--- config.mk ---
export PLATFORM = asap7
export DESIGN_NAME = sbox_seq_ctrl_flat
export DESIGN_NICKNAME = d
export VERILOG_FILES = /design/src/rtl/des_pkg.sv /design/src/rtl/sbox_seq_ctrl_if.sv /design/src/rtl/sbox_sel.sv /design/src/rtl/sbox_seq_ctrl.sv /design/src/flat_wrapper.sv
export SDC_FILE = /design/constraint.sdc
export NUM_CORES = 1
export LEC_CHECK = 0
export BUFFER_PORTS_ARGS = -buffer_cell BUFx3_ASAP7_75t_R
export CAP_MARGIN = 20
export CORE_MARGIN = 1
export CORE_UTILIZATION = 29
export CORNER = WC
export CTS_BUF_LIST = BUFx4_ASAP7_75t_R
export CTS_CLUSTER_DIAMETER = 30
export DETAILED_ROUTE_END_ITERATION = 16
export HOLD_SLACK_MARGIN = 2.0
export SLEW_MARGIN = 20
export SYNTH_ARGS = -nofsm -noshare
export SYNTH_HDL_FRONTEND = slang
export SYNTH_SLANG_ARGS = --single-unit
--- constraint.sdc ---
# times in ps, capacitances in fF
create_clock -name clk -period 790 [get_ports clk]
set_input_delay 118.5 -clock clk [delete_from_list [all_inputs] [get_ports clk]]
set_output_delay 118.5 -clock clk [all_outputs]
set_load 10 [all_outputs]
--- src/rtl/des_pkg.sv ---
// des_pkg: shared DES S-layer widths, sequencer state type and S-box tables.
package des_pkg;

    localparam int unsigned SBOX_IN_W    = 6;
    localparam int unsigned SBOX_OUT_W   = 4;
    localparam int unsigned NUM_SBOX     = 8;
    localparam int unsigned SLAYER_IN_W  = 48;
    localparam int unsigned SLAYER_OUT_W = 32;
    localparam int unsigned SBOX_TBL_W   = 64 * SBOX_OUT_W;

    typedef enum logic [1:0] {
        StIdle,
        StRun,
        StDrain,
        StDone
    } sbox_seq_state_t;

    // Entry (row*16 + col) sits at nibble [255-4*entry -: 4]; rows are 16-nibble groups.
    localparam logic [SBOX_TBL_W-1:0] SBOX_TBL [NUM_SBOX] = '{
        256'hE4D12FB83A6C5907_0F74E2D1A6CB9538_41E8D62BFC973A50_FC8249175B3EA06D,
        256'hF18E6B34972DC05A_3D47F28EC01A69B5_0E7BA4D158C6932F_D8A13F42B67C05E9,
        256'hA09E63F51DC7B428_D70934A6285ECBF1_D6498F30B12C5AE7_1AD069874FE3B52C,
        256'h7DE3069A1285BC4F_D8B56F03472C1AE9_A690CB7DF13E5284_3F06A1D8945BC72E,
        256'h2C417AB6853FD0E9_EB2C47D150FA3986_421BAD78F9C5630E_B8C71E2D6F09A453,
        256'hC1AF92680D34E75B_AF427C9561DE0B38_9EF528C3704A1DB6_432C95FABE17608D,
        256'h4B2EF08D3C975A61_D0B7491AE35C2F86_14BDC37EAF680592_6BD814A7950FE23C,
        256'hD2846FB1A93E50C7_1FD8A374C56B0E92_7B419CE206ADF358_21E74A8DFC90356B
    };

    // Row = {b5,b0}, column = b4..b1, folded into a flat table address.
    function automatic logic [SBOX_IN_W-1:0] sbox_addr(input logic [SBOX_IN_W-1:0] chunk);
        return {chunk[5], chunk[0], chunk[4:1]};
    endfunction

endpackage

--- src/rtl/sbox_seq_ctrl_if.sv ---
// sbox_seq_ctrl_if: valid/ready input and output channels of the S-layer sequencer.
interface sbox_seq_ctrl_if;
    import des_pkg::*;

    logic                    in_valid;
    logic                    in_ready;
    logic [SLAYER_IN_W-1:0]  in_data;
    logic                    out_valid;
    logic                    out_ready;
    logic [SLAYER_OUT_W-1:0] out_data;

    modport master (
        output in_valid,
        output in_data,
        input  in_ready,
        input  out_valid,
        input  out_data,
        output out_ready
    );

    modport slave (
        input  in_valid,
        input  in_data,
        output in_ready,
        output out_valid,
        output out_data,
        input  out_ready
    );

endinterface

--- src/rtl/sbox_sel.sv ---
// sbox_sel: combinational lookup of one 6-bit chunk through S-box number idx (0 = S1).
module sbox_sel
    import des_pkg::*;
(
    input  logic [2:0]            idx,
    input  logic [SBOX_IN_W-1:0]  chunk,
    output logic [SBOX_OUT_W-1:0] res
);

    logic [SBOX_IN_W-1:0]  addr;
    logic [SBOX_OUT_W-1:0] box_res [NUM_SBOX];

    assign addr = sbox_addr(chunk);

    for (genvar b = 0; b < NUM_SBOX; b++) begin : g_box
        assign box_res[b] = SBOX_TBL[b][SBOX_OUT_W * (63 - addr) +: SBOX_OUT_W];
    end

    assign res = box_res[idx];

endmodule

--- src/rtl/sbox_seq_ctrl.sv ---
// sbox_seq_ctrl: time-multiplexed DES S-layer; one S-box per cycle, or two per cycle when
// SBOX_PAR2_EN is defined. PIPE_IN registers the lookup operands (adds a DRAIN cycle).
module sbox_seq_ctrl
    import des_pkg::*;
#(
    parameter int unsigned PIPE_IN = 0
) (
    input  logic           clk,
    input  logic           rst_n,
    input  logic           flush,
    output logic           busy,
    sbox_seq_ctrl_if.slave bus
);

`ifdef SBOX_PAR2_EN
    localparam int unsigned Lanes = 2;
`else
    localparam int unsigned Lanes = 1;
`endif
    localparam logic [2:0] LastIdx = 3'(NUM_SBOX - Lanes);

    sbox_seq_state_t         state_q;
    logic [SLAYER_IN_W-1:0]  cap_q;
    logic [2:0]              idx_q;
    logic [SLAYER_OUT_W-1:0] out_data_q;
    logic                    out_valid_q;

    logic [2:0]            sel_idx   [Lanes];
    logic [SBOX_IN_W-1:0]  sel_chunk [Lanes];
    logic [2:0]            lk_idx    [Lanes];
    logic [SBOX_IN_W-1:0]  lk_chunk  [Lanes];
    logic [SBOX_OUT_W-1:0] lk_res    [Lanes];
    logic                  lk_we;
    logic                  accept;

    always_comb begin
        for (int unsigned l = 0; l < Lanes; l++) begin
            sel_idx[l]   = idx_q + 3'(l);
            sel_chunk[l] = cap_q[SLAYER_IN_W - 1 - SBOX_IN_W * sel_idx[l] -: SBOX_IN_W];
        end
    end

    if (PIPE_IN != 0) begin : g_pipe
        logic [2:0]           pipe_idx_q   [Lanes];
        logic [SBOX_IN_W-1:0] pipe_chunk_q [Lanes];
        logic                 pipe_vld_q;

        always_ff @(posedge clk or negedge rst_n) begin
            if (!rst_n) begin
                pipe_vld_q <= 1'b0;
                for (int unsigned l = 0; l < Lanes; l++) begin
                    pipe_idx_q[l]   <= '0;
                    pipe_chunk_q[l] <= '0;
                end
            end else begin
                pipe_vld_q <= (state_q == StRun) && !flush;
                for (int unsigned l = 0; l < Lanes; l++) begin
                    pipe_idx_q[l]   <= sel_idx[l];
                    pipe_chunk_q[l] <= sel_chunk[l];
                end
            end
        end

        always_comb begin
            lk_we = pipe_vld_q;
            for (int unsigned l = 0; l < Lanes; l++) begin
                lk_idx[l]   = pipe_idx_q[l];
                lk_chunk[l] = pipe_chunk_q[l];
            end
        end
    end else begin : g_nopipe
        always_comb begin
            lk_we = (state_q == StRun);
            for (int unsigned l = 0; l < Lanes; l++) begin
                lk_idx[l]   = sel_idx[l];
                lk_chunk[l] = sel_chunk[l];
            end
        end
    end

    for (genvar l = 0; l < Lanes; l++) begin : g_lane
        sbox_sel u_sbox_sel (
            .idx   (lk_idx[l]),
            .chunk (lk_chunk[l]),
            .res   (lk_res[l])
        );
    end

    // A result taken in DONE frees the block on the same edge, so ready follows out_ready.
    assign bus.in_ready  = !flush &&
                           ((state_q == StIdle) || ((state_q == StDone) && bus.out_ready));
    assign accept        = bus.in_valid && bus.in_ready;
    assign bus.out_valid = out_valid_q;
    assign bus.out_data  = out_data_q;
    assign busy          = (state_q != StIdle);

    always_ff @(posedge clk or negedge rst_n) begin
        if (!rst_n) begin
            state_q     <= StIdle;
            cap_q       <= '0;
            idx_q       <= '0;
            out_data_q  <= '0;
            out_valid_q <= 1'b0;
        end else if (flush) begin
            state_q     <= StIdle;
            cap_q       <= '0;
            idx_q       <= '0;
            out_data_q  <= '0;
            out_valid_q <= 1'b0;
        end else begin
            if (lk_we) begin
                for (int unsigned l = 0; l < Lanes; l++) begin
                    out_data_q[SLAYER_OUT_W - 1 - SBOX_OUT_W * lk_idx[l] -: SBOX_OUT_W] <= lk_res[l];
                end
            end
            case (state_q)
                StIdle: begin
                    if (accept) begin
                        state_q    <= StRun;
                        cap_q      <= bus.in_data;
                        idx_q      <= '0;
                        out_data_q <= '0;
                    end
                end
                StRun: begin
                    if (idx_q == LastIdx) begin
                        state_q     <= (PIPE_IN != 0) ? StDrain : StDone;
                        out_valid_q <= (PIPE_IN == 0);
                    end else begin
                        idx_q <= idx_q + 3'(Lanes);
                    end
                end
                StDrain: begin
                    state_q     <= StDone;
                    out_valid_q <= 1'b1;
                end
                StDone: begin
                    if (bus.out_ready) begin
                        out_valid_q <= 1'b0;
                        if (accept) begin
                            state_q    <= StRun;
                            cap_q      <= bus.in_data;
                            idx_q      <= '0;
                            out_data_q <= '0;
                        end else begin
                            state_q <= StIdle;
                        end
                    end
                end
                default: state_q <= StIdle;
            endcase
        end
    end

endmodule

--- src/flat_wrapper.sv ---
// flat-port wrapper written by rule: the top's interface ports become plain ports
module sbox_seq_ctrl_flat import des_pkg::*;
#(
    parameter int unsigned PIPE_IN = 0
)
  (clk, rst_n, flush, busy, bus_in_valid, bus_in_data, bus_in_ready, bus_out_valid, bus_out_data, bus_out_ready);
  sbox_seq_ctrl_if bus_i ();
  input  logic clk;
  input  logic rst_n;
  input  logic flush;
  output logic busy;
  input wire logic [$bits(bus_i.in_valid)-1:0] bus_in_valid;
  input wire logic [$bits(bus_i.in_data)-1:0] bus_in_data;
  output wire logic [$bits(bus_i.in_ready)-1:0] bus_in_ready;
  output wire logic [$bits(bus_i.out_valid)-1:0] bus_out_valid;
  output wire logic [$bits(bus_i.out_data)-1:0] bus_out_data;
  input wire logic [$bits(bus_i.out_ready)-1:0] bus_out_ready;
  assign bus_i.in_valid = bus_in_valid;
  assign bus_i.in_data = bus_in_data;
  assign bus_in_ready = bus_i.in_ready;
  assign bus_out_valid = bus_i.out_valid;
  assign bus_out_data = bus_i.out_data;
  assign bus_i.out_ready = bus_out_ready;
  sbox_seq_ctrl #(.PIPE_IN(PIPE_IN)) u_core (.clk(clk), .rst_n(rst_n), .flush(flush), .busy(busy), .bus(bus_i));
endmodule
==> flow_metrics.py, run 1 <==
metrics = {
    "synthesis": {
        "yosysMostFrequentCell": "BUFx2",
        "synth_cell_type_count": 48,
        "yosys-top-cells-area": "DFFASRHQNx1 23%, OA211x2 9.9%, BUFx2 8.5%, AO21x1 8.5%, NAND2x1 6.4%",
        "synth_top_area_cell": "DFFASRHQNx1",
        "synth_common_cells": "166 x BUFx2, 137 x AO21x1, 120 x OA211x2, 103 x NAND2x1, 86 x DFFASRHQNx1",
        "synthesis.area_sq_um": 142,
        "ys_ff_latch": 86,
        "ys.flop_type": "DFFASRHQNx1",
        "yosysSeqAreaShare_pct": 23.0,
        "synthCells": 1198,
        "async_reset_ff_share_pct": 100,
        "yosys_warnings": 1,
        "synth_top_area_share_pct": 23.0,
        "avgSynthCellArea_sq_um": 0.118,
    },
    "cells_and_area": {
        "drive_above_1_share_pct": 48.9,
        "diodes": 0,
        "areaGrowthSynthToFinish_pct": 17.3,
        "n_fill_cell": 2263,
        "finalNetCount": 1470,
    },
    "power_and_ir_drop": {
        "irDropWorstVdd_mv": 1.19,
        "power.total_mw": 0.446,
        "p_per_area_nw_per_um2": 2680,
        "cellLeakagePower_nw": 2110,
    },
    "grt": {
        "grt_pass1_vias": 11500,
        "grt_max_degree": 74,
        "grt_usage_pct": 9.30,
        "overflow": 0,
        "grt_pass1_wl_mm": 6.81,
    },
    "timing": {
        "rsz0062_at_grt": "no",
        "setup_viol_count_final": 0,
        "hold_viol": 0,
        "setup_tns_ps": 0,
        "min_period_over_period_pct": 99.2,
        "maxSlewHeadroom_pct": 28.1,
        "drv_slew": 0,
        "finClkSkew_ps": 7.93,
        "tightest_slew_ps": 230,
        "min_period_ps": 783,
        "clock.fmax_mhz": 1280,
    },
    "die": {
        "die_area_sq_um": 581,
        "core_area_sq_um": 482,
        "start_util_pct": 29.4,
        "die_y_um": 24.1,
        "core.rowCount": 81,
        "die_width_um": 24.1,
        "boundaryPins": 88,
    },
    "clock_tree": {
        "cts_inserted_buffers": 9,
        "htreeDepth": 3,
        "root_buffer": "BUFx4",
        "clk_pin_slew_worst_paths_ps": 41,
        "cts_max_path_buffers": 2,
        "clock_latency_ps": 100,
        "cts_tree": "done",
        "clock_sinks": 86,
    },
    "route": {
        "via_per_inst": 8.56,
        "post_drt_wl_per_cell_um": 2.95,
        "drtIter0Drc": 426,
        "drcViolationCount": 0,
        "vias": 13600,
        "routed_wl_mm": 4.68,
        "dr.pass1.iters": 4,
        "postRouteAntennaNets": 0,
    },
    "placement": {
        "io_buffer_count": 87,
        "hpwl_mm": 3.51,
        "gp_routability_congestion": 0.635,
    },
    "flow_run": {
        "cap_violations": 0,
    },
    "run_status": {
        "status": "finished, final reports clean",
    },
    "worst_setup_path": {
        "end_kind": "flop",
        "crit_required_ps": 859,
        "start_kind": "flop",
        "cp_max_fo": 11,
        "crit_arrival_ps": 852,
        "ff2ff_setup_slack_ps": 7,
        "worstSetupPathType": "reg2reg",
    },
    "min_path": {
        "hp-class": "in2reg",
    },
}
## final timing paths
path / from / to / cells after the start
min reg2reg: u_core.bus.out_data[7]$_DFF_PN0_ / u_core.bus.out_data[7]$_DFF_PN0_ / 2
max in group asynchronous: rst_n / u_core.bus.out_data[19]$_DFF_PN0_ / 2
min: flush / u_core.state_q[1]$_DFFE_PN0P_ / 2
min in group asynchronous: rst_n / u_core.cap_q[31]$_DFFE_PN0P_ / 1
max reg2reg: u_core.idx_q[1]$_DFFE_PN0P_ / u_core.bus.out_data[15]$_DFF_PN0_ / 15
max: u_core.idx_q[1]$_DFFE_PN0P_ / u_core.bus.out_data[15]$_DFF_PN0_ / 15
## metal layers
| metal | wire length [um] | vias up | track usage (%) |
|---|---|---|---|
| M3 | 2230 | 1328 | 18.3 |
| M7 | 0 | - | 0 |
| M4 | 666 | 155 | 3.19 |
| M6 | 0 | 0 | 0 |
| M1 | - | 4702 | - |
| M2 | 1640 | 7380 | 22.0 |
| M5 | 142 | 0 | 1.89 |
## cell usage in the layout (no fill, tap or decap), drive strengths merged, types with 30 or more instances in the layout
cell	count
DFFASRHQN	86
AND3	39
OR3	41
TIEHI	86
AO32	38
BUF	334
AO21	138
AO221	30
AND2	84
NAND2	105
OA211	120
OA21	76
INV	60
## cells by family (layout without fill, tap and decap cells)
family / count (synthesis) / in the layout / share of synthesized area [%]
compound gates: 502 / 503 / 41.0
xor+xnor: 15 / 15 / 1.70
fa+ha+maj: 3 / 3 / 0.278
buf+inv: 256 / 394 / 12.8
flops: 86 / 86 / 23.0
other cells: 1 / 86 / 0.0309
simple gates: 335 / 335 / 21.3
## state kept, by name, summed over array words and instances (netlist names)
name / count
u_core.bus.out_valid: 1
u_core.state_q: 2
u_core.idx_q: 3
u_core.cap_q: 48
u_core.bus.out_data: 32
## area by class of cell
class	count	area (sq um)	area share [%]
Clock buffer	10	1.02	0.614
Inverter	54	2.43	1.46
Tie cell	86	3.76	2.26
Multi-Input combinational cell	856	91.8	55.2
Timing Repair Buffer	324	29.5	17.7
Sequential cell	86	32.6	19.6
Tap cell	162	4.72	2.84
Clock inverter	6	0.467	0.281
## critical path, cell delays in order, from the launching register on
cell,delay (ps)
DFFASRHQNx1,112
BUFx3,44
INVx3,15
BUFx6f,33
OA211x2,58
OA21x2,42
OA22x2,45
OA21x2,43
BUFx6f,38
BUFx6f,29
AND2x2,41
AO32x1,52
OR4x1,58
OA211x2,58
NAND3x1,35
AO32x1,43
## report_power, final
part           internal [mW]  switching (mW)  leakage [nW]
logic                  0.158           0.159          1920
registers             0.0670         0.00356           164
clock network         0.0205          0.0355          23.6
total                  0.246           0.198          2110
## per-stage QoR
step,hold WS (ps),area [sq um],util [%],worst slack (ps),cells
floorplan,90.3,145,-,33.4,1283
global placement,106,162,33.6,-12.1,1550
detailed placement,105,162,33.6,-12.4,1550
CTS,29.9,164,34.0,1.16,1569
global route,26.2,166,34.5,0.0442,1584
finish,34.8,166,34.5,6.60,1584
## what timing repair did
action / 4_1_cts / 5_1_grt
hold endpoints to repair: 0 / 0
pin swaps: 0 / 16
setup buffers: 3 / 12
cloned: 0 / 3
gates resized for setup: 4 / 32
endpoints found under the setup margin: 20 / 27
hold buffers: 0 / 0
No activity file was read; power rests on OpenSTA's default activity.
==> run 2, diff against run 1 <==
Settings changed: CORE_UTILIZATION 29 to 60, PLACE_DENSITY from default to 0.82.
==> run 2 against run 1 <==
  * The flow now finishes with violations (negative setup slack)
  * Sequential share of layout area increased by 0.34 points
  * Setup slack got worse by 23 ps
  * Combinational power decreased by 3%
  * First-iteration DRC count increased by 41%
  * Register-to-register slack got worse by 23 ps
  * Critical path depth increased by 1
  * Non-clock buffer count decreased by 40
  * Global-route usage increased by 6.6 points
  * Maximum frequency decreased by 2.8%
==> flow_metrics.py, run 2 (same netlist as run 1, synthesis figures left out) <==
metrics = {
    "run_status": {
        "status": "complete, but fails checks",
        "violations": "negative setup slack",
    },
    "route": {
        "routed_wl_mm": 4.40,
        "dr.pass1.iters": 4,
        "vias": 13800,
        "drcViolationCount": 0,
        "via_per_inst": 9.23,
        "drtIter0Drc": 599,
        "post_drt_wl_per_cell_um": 2.94,
        "postRouteAntennaNets": 0,
    },
    "worst_setup_path": {
        "worstSetupPathType": "reg2reg",
        "start_kind": "flop",
        "end_kind": "flop",
        "cp_max_fo": 37,
        "crit_arrival_ps": 903,
        "crit_required_ps": 886,
    },
    "cells_and_area": {
        "mostFrequentLayoutCell": "AO21x1",
        "drive_above_1_share_pct": 47.7,
        "finalNetCount": 1435,
        "areaGrowthSynthToFinish_pct": 15.3,
        "final_design_area_no_fill_sq_um": 163,
        "finalNonFillerCells": 1499,
        "diodes": 0,
        "n_fill_cell": 1060,
        "final_cell_mix": "134 x AO21x1, 120 x OA211x2, 119 x BUFx2, 117 x BUFx3, 101 x NAND2x1",
        "largest_register": "u_core.cap_q",
        "largest_reg_flops": 48,
    },
    "placement": {
        "hpwl_mm": 2.99,
        "dp.cells": 1419,
        "io_buffer_count": 87,
        "place_ws_ps": -5.34,
        "postPlaceCellArea_sq_um": 153,
        "gp_routability_congestion": 0.659,
    },
    "power_and_ir_drop": {
        "p_per_area_nw_per_um2": 2700,
        "cellLeakagePower_nw": 2070,
        "irDropWorstVdd_mv": 1.00,
    },
    "clock_tree": {
        "clock_latency_ps": 101,
        "clk_pin_slew_worst_paths_ps": 45,
        "cts_inserted_buffers": 9,
        "clock_sinks": 86,
        "cts.hold.buffers_added": 0,
        "cts_tree": "done",
        "cts_max_path_buffers": 2,
        "root_buffer": "BUFx4",
        "htreeDepth": 3,
    },
    "min_path": {
        "hp-class": "in2async",
    },
    "timing": {
        "clock.fmax_mhz": 1240,
        "fin_ws_ps": -16.4,
        "hold_viol": 0,
        "maxSlewHeadroom_pct": 25.6,
        "rsz0062_at_grt": "yes",
        "tightest_slew_ps": 238,
        "min_period_ps": 806,
        "timing.hold.ws_ps": 6.35,
        "finClkSkew_ps": 10.1,
        "setup_viol_count_final": 14,
        "setup_tns_ps": -126,
        "min_period_over_period_pct": 102,
        "drv_slew": 0,
    },
    "flow_run": {
        "cap_violations": 0,
    },
    "grt": {
        "grt.m4_usage_pct": 6.79,
        "grt_pass1_vias": 11500,
        "grt_max_degree": 86,
        "m2_usage_pct": 34.9,
        "overflow": 0,
        "grt_pass1_wl_mm": 6.14,
        "grt_usage_pct": 15.9,
        "busiest_layer": "M2",
        "globalRoutem3Util_pct": 31.5,
    },
    "die": {
        "die_area_sq_um": 302,
        "core_area_sq_um": 232,
        "start_util_pct": 61.1,
        "die_width_um": 17.4,
        "die_y_um": 17.4,
        "boundaryPins": 88,
        "core.rowCount": 56,
    },
}
## run 2: critical path, stage by stage (launching register included)
cell and delay [ps]:
DFFASRHQNx1 115, BUFx3 53, BUFx3 32, NOR2x1 12, AO21x1 43, AOI22x1 32
BUFx3 37, NAND2x1 17, BUFx6f 35, BUFx12f 30, BUFx10 47, OA211x2 56
AO221x1 48, AO21x1 39, AO222x2 64, AO221x1 66, OA211x2 57
## run 2: path summary, 6_finish.rpt
kind,end,from,cells past startpoint,slack [ps]
worst max-delay path,u_core.bus.out_data[12]$_DFF_PN0_,u_core.idx_q[0]$_DFFE_PN0P_,16,-16
worst min-delay path,u_core.cap_q[37]$_DFFE_PN0P_,rst_n,1,6
worst max register to register,u_core.bus.out_data[12]$_DFF_PN0_,u_core.idx_q[0]$_DFFE_PN0P_,16,-16
worst min register to register,u_core.bus.out_data[11]$_DFF_PN0_,u_core.bus.out_data[11]$_DFF_PN0_,2,110
max in group asynchronous,u_core.bus.out_data[27]$_DFF_PN0_,rst_n,4,574
min in group clk,u_core.state_q[1]$_DFFE_PN0P_,flush,2,31
## run 2: final cells by class
class	count	area, sq um	share of cell area (%)
Clock buffer	9	0.919	0.562
Clock inverter	7	0.889	0.544
Inverter	54	2.45	1.50
Multi-Input combinational cell	861	92.5	56.6
Sequential cell	86	32.6	20.0
Tap cell	112	3.27	2.00
Tie cell	86	3.76	2.30
Timing Repair Buffer	284	27.0	16.5
## run 2: repair_timing
| item | in CTS | in global routing |
|---|---|---|
| setup buffers | 2 | 47 |
| setup endpoints to repair | 18 | 26 |
| gates cloned | 0 | 11 |
| endpoints found under the hold margin | 0 | 0 |
| resized for setup | 9 | 61 |
| pin swaps | 2 | 28 |
## run 2: through the flow
| stage | power (mW) | utilization [%] |
|---|---|---|
| floorplan | 0.304 | - |
| global placement | 0.352 | 65.9 |
| detailed placement | 0.353 | 65.9 |
| CTS | 0.412 | 66.9 |
| global route | 0.448 | 70.5 |
| finish | 0.441 | 70.5 |
## run 2: power breakdown
part | leakage [nW] | switching [mW] | total (mW) | internal, mW
Sequential | 164 | 0.00345 | 0.0705 | 0.0669
Combinational | 1880 | 0.158 | 0.311 | 0.151
Clock | 26.3 | 0.0388 | 0.0592 | 0.0204
Total | 2070 | 0.200 | 0.441 | 0.239
## run 2: metal layers
metal	wire (um)	up-vias	share of wire [%]
M1	-	4639	-
M2	1130	6912	26
M3	2040	1889	46
M4	903	376	21
M5	303	20	6.9
M6	15	0	0.34
M7	0	-	0
==> run 3, diff against run 2 <==
Settings changed: REMOVE_ABC_BUFFERS from default to 1.
==> run 3 against run 2 <==
  * The flow still finishes with violations (negative setup slack)
  * Clock skew is 1.3 ps lower
  * First-iteration DRC count increased by 1.7%
  * Clock-buffer cell count rose by 1
  * Setup slack improved by 12 ps
  * Critical path type unchanged
  * Largest power group unchanged
==> flow_metrics.py, run 3 (same netlist as run 1, synthesis figures left out) <==
metrics = {
    "run_status": {
        "status": "complete, but fails checks",
        "violations": "negative setup slack",
    },
    "power_and_ir_drop": {
        "pwr-share-seq_pct": 16.4,
        "pwr-share-clk_pct": 14.2,
        "p_sw_share_pct": 45.4,
        "p_per_area_nw_per_um2": 2710,
        "internal_power_mw": 0.233,
        "irDropWorstVdd_mv": 1.02,
        "p_switching_mw": 0.195,
        "power.total_mw": 0.430,
        "power_frac_comb_pct": 69.4,
        "cellLeakagePower_nw": 1970,
    },
    "clock_tree": {
        "cts_max_path_buffers": 2,
        "clock_latency_ps": 99,
        "cts_tree": "done",
        "root_buffer": "BUFx4",
        "clk_pin_slew_worst_paths_ps": 44,
        "htreeDepth": 3,
        "cts_inserted_buffers": 9,
        "cts.hold.buffers_added": 0,
        "clock_sinks": 86,
    },
    "placement": {
        "io_buffer_count": 87,
        "place_ws_ps": -5.79,
        "dp.cells": 1412,
        "hpwl_mm": 2.90,
        "gp_routability_congestion": 0.666,
    },
    "die": {
        "die_area_sq_um": 302,
        "die_width_um": 17.4,
        "boundaryPins": 88,
        "core_area_sq_um": 232,
        "core.rowCount": 56,
        "die_y_um": 17.4,
        "start_util_pct": 61.1,
    },
    "route": {
        "postRouteAntennaNets": 0,
        "via_per_inst": 9.13,
        "routed_wl_mm": 4.08,
        "drcViolationCount": 0,
        "post_drt_wl_per_cell_um": 2.81,
        "dr.pass1.iters": 4,
        "drtIter0Drc": 609,
        "vias": 13300,
    },
    "worst_setup_path": {
        "cp_slowest_cell": "DFFASRHQNx1",
        "crit_required_ps": 885,
        "worstSetupPathType": "reg2reg",
        "cpPeakStageDelay_ps": 127,
        "cp_max_fo": 17,
        "crit_family": "compound AO/OA/AOI/OAI gates",
        "end_kind": "flop",
        "start_kind": "flop",
        "cp_cell_sequence": "BUFx6f -> OR2x2 -> BUFx2 -> OA211x2 -> BUFx2 -> AO21x2 -> BUFx6f -> BUFx6f -> AO21x1 -> AO32x1 -> OA211x2 -> AO221x1 -> AO221x1 -> OA211x2",
        "cp.buffers_inverters": 5,
        "crit_arrival_ps": 889,
    },
    "timing": {
        "min_period_over_period_pct": 100,
        "finClkSkew_ps": 8.72,
        "drv_slew": 0,
        "hold_viol": 0,
        "setup_viol_count_final": 4,
        "min_period_ps": 794,
        "maxSlewHeadroom_pct": 27.0,
        "tightest_slew_ps": 234,
        "clock.fmax_mhz": 1260,
        "rsz0062_at_grt": "yes",
        "fin_ws_ps": -3.94,
        "timing.hold.ws_ps": 33.0,
    },
    "cells_and_area": {
        "drive_above_1_share_pct": 45.7,
        "finalNetCount": 1389,
        "diodes": 0,
        "largest_reg_flops": 48,
        "largest_register": "u_core.cap_q",
        "areaGrowthSynthToFinish_pct": 12.0,
        "mostFrequentLayoutCell": "AO21x1",
        "regArea_sq_um": 32.6,
        "n_fill_cell": 1125,
        "multi_input_area_sq_um": 91.7,
        "finalNonFillerCells": 1453,
        "final_cell_mix": "136 x AO21x1, 120 x OA211x2, 115 x BUFx3, 101 x NAND2x1",
    },
    "grt": {
        "grt_max_degree": 86,
        "grt_usage_pct": 15.5,
        "grt_pass1_wl_mm": 6.01,
        "overflow": 0,
        "grt_pass1_vias": 11200,
    },
    "flow_run": {
        "cap_violations": 0,
    },
    "min_path": {
        "hp-class": "in2reg",
    },
}
[run 3: cell count changes in the layout (fill, tap and decap cells not counted), moves of 2 or more]
cell | before | now
BUFx2 | 119 | 83
BUFx10 | 2 | 0
AO21x2 | 5 | 2
BUFx16f | 4 | 2
AO21x1 | 134 | 136
AO22x1 | 8 | 10
INVx5 | 0 | 2
AO22x2 | 3 | 1
BUFx12f | 4 | 2
AND3x2 | 1 | 3
BUFx3 | 117 | 115
INVx3 | 5 | 1
BUFx6f | 31 | 33
NAND2x2 | 6 | 4
[run 3: per-stage QoR]
| step | util (%) | instance area [sq um] | TNS [ps] |
|---|---|---|---|
| final | 68.5 | 159 | -9.09 |
| after CTS | 67.0 | 155 | 0 |
| after global routing | 68.5 | 159 | -55.1 |
| after floorplan | - | 130 | -23992 |
| after detailed placement | 65.9 | 153 | -25.2 |
| after global placement | 65.9 | 153 | -0.107 |
[run 3: worst paths after layout]
path,depth (start not counted),from,end,slack [ps]
max,14,u_core.idx_q[2]$_DFFE_PN0P_,u_core.bus.out_data[12]$_DFF_PN0_,-4
min,2,flush,u_core.state_q[1]$_DFFE_PN0P_,33
max reg2reg,14,u_core.idx_q[2]$_DFFE_PN0P_,u_core.bus.out_data[12]$_DFF_PN0_,-4
min reg2reg,2,u_core.bus.out_data[7]$_DFF_PN0_,u_core.bus.out_data[7]$_DFF_PN0_,109
max in group asynchronous,2,rst_n,u_core.cap_q[27]$_DFFE_PN0P_,555
min in group asynchronous,1,rst_n,u_core.bus.out_data[12]$_DFF_PN0_,53
[run 3: worst reg2reg max path, stage by stage (launching register included)]
cell,delay (ps)
DFFASRHQNx1,127
BUFx6f,51
OR2x2,41
BUFx2,38
OA211x2,59
BUFx2,39
AO21x2,45
BUFx6f,39
BUFx6f,46
AO21x1,35
AO32x1,45
OA211x2,48
AO221x1,51
AO221x1,68
OA211x2,59
[run 3: repair_timing]
item,CTS,global route
setup endpoints to repair,18,28
setup buffers,2,20
pin swaps,0,12
gates resized for setup,4,33
gates cloned,0,2
[run 3: layer usage]
| metal | track usage [%] | vias to the layer above | wire length (um) |
|---|---|---|---|
| M7 | 0 | - | 0 |
| M6 | 0 | 0 | 10 |
| M5 | 4.64 | 13 | 250 |
| M4 | 5.98 | 287 | 794 |
| M3 | 30.5 | 1674 | 1940 |
| M2 | 34.9 | 6749 | 1090 |
| M1 | - | 4542 | - |
[run 3: final cells by class]
cell class                      instances  share of cell area (%)
Tie cell                               86                    2.37
Multi-Input combinational cell        857                    57.8
Clock buffer                           10                   0.643
Tap cell                              112                    2.06
Timing Repair Buffer                  242                    14.4
Sequential cell                        86                    20.5
Clock inverter                          6                   0.680
Inverter                               54                    1.52
[run 3: power groups by stage]
stage / combinational, mW / sequential (mW) / clock (mW)
floorplan: 0.213 / 0.0733 / 0
global placement: 0.279 / 0.0722 / 0
detailed placement: 0.281 / 0.0723 / 0
CTS: 0.282 / 0.0702 / 0.0612
global route: 0.303 / 0.0704 / 0.0645
finish: 0.298 / 0.0702 / 0.0611
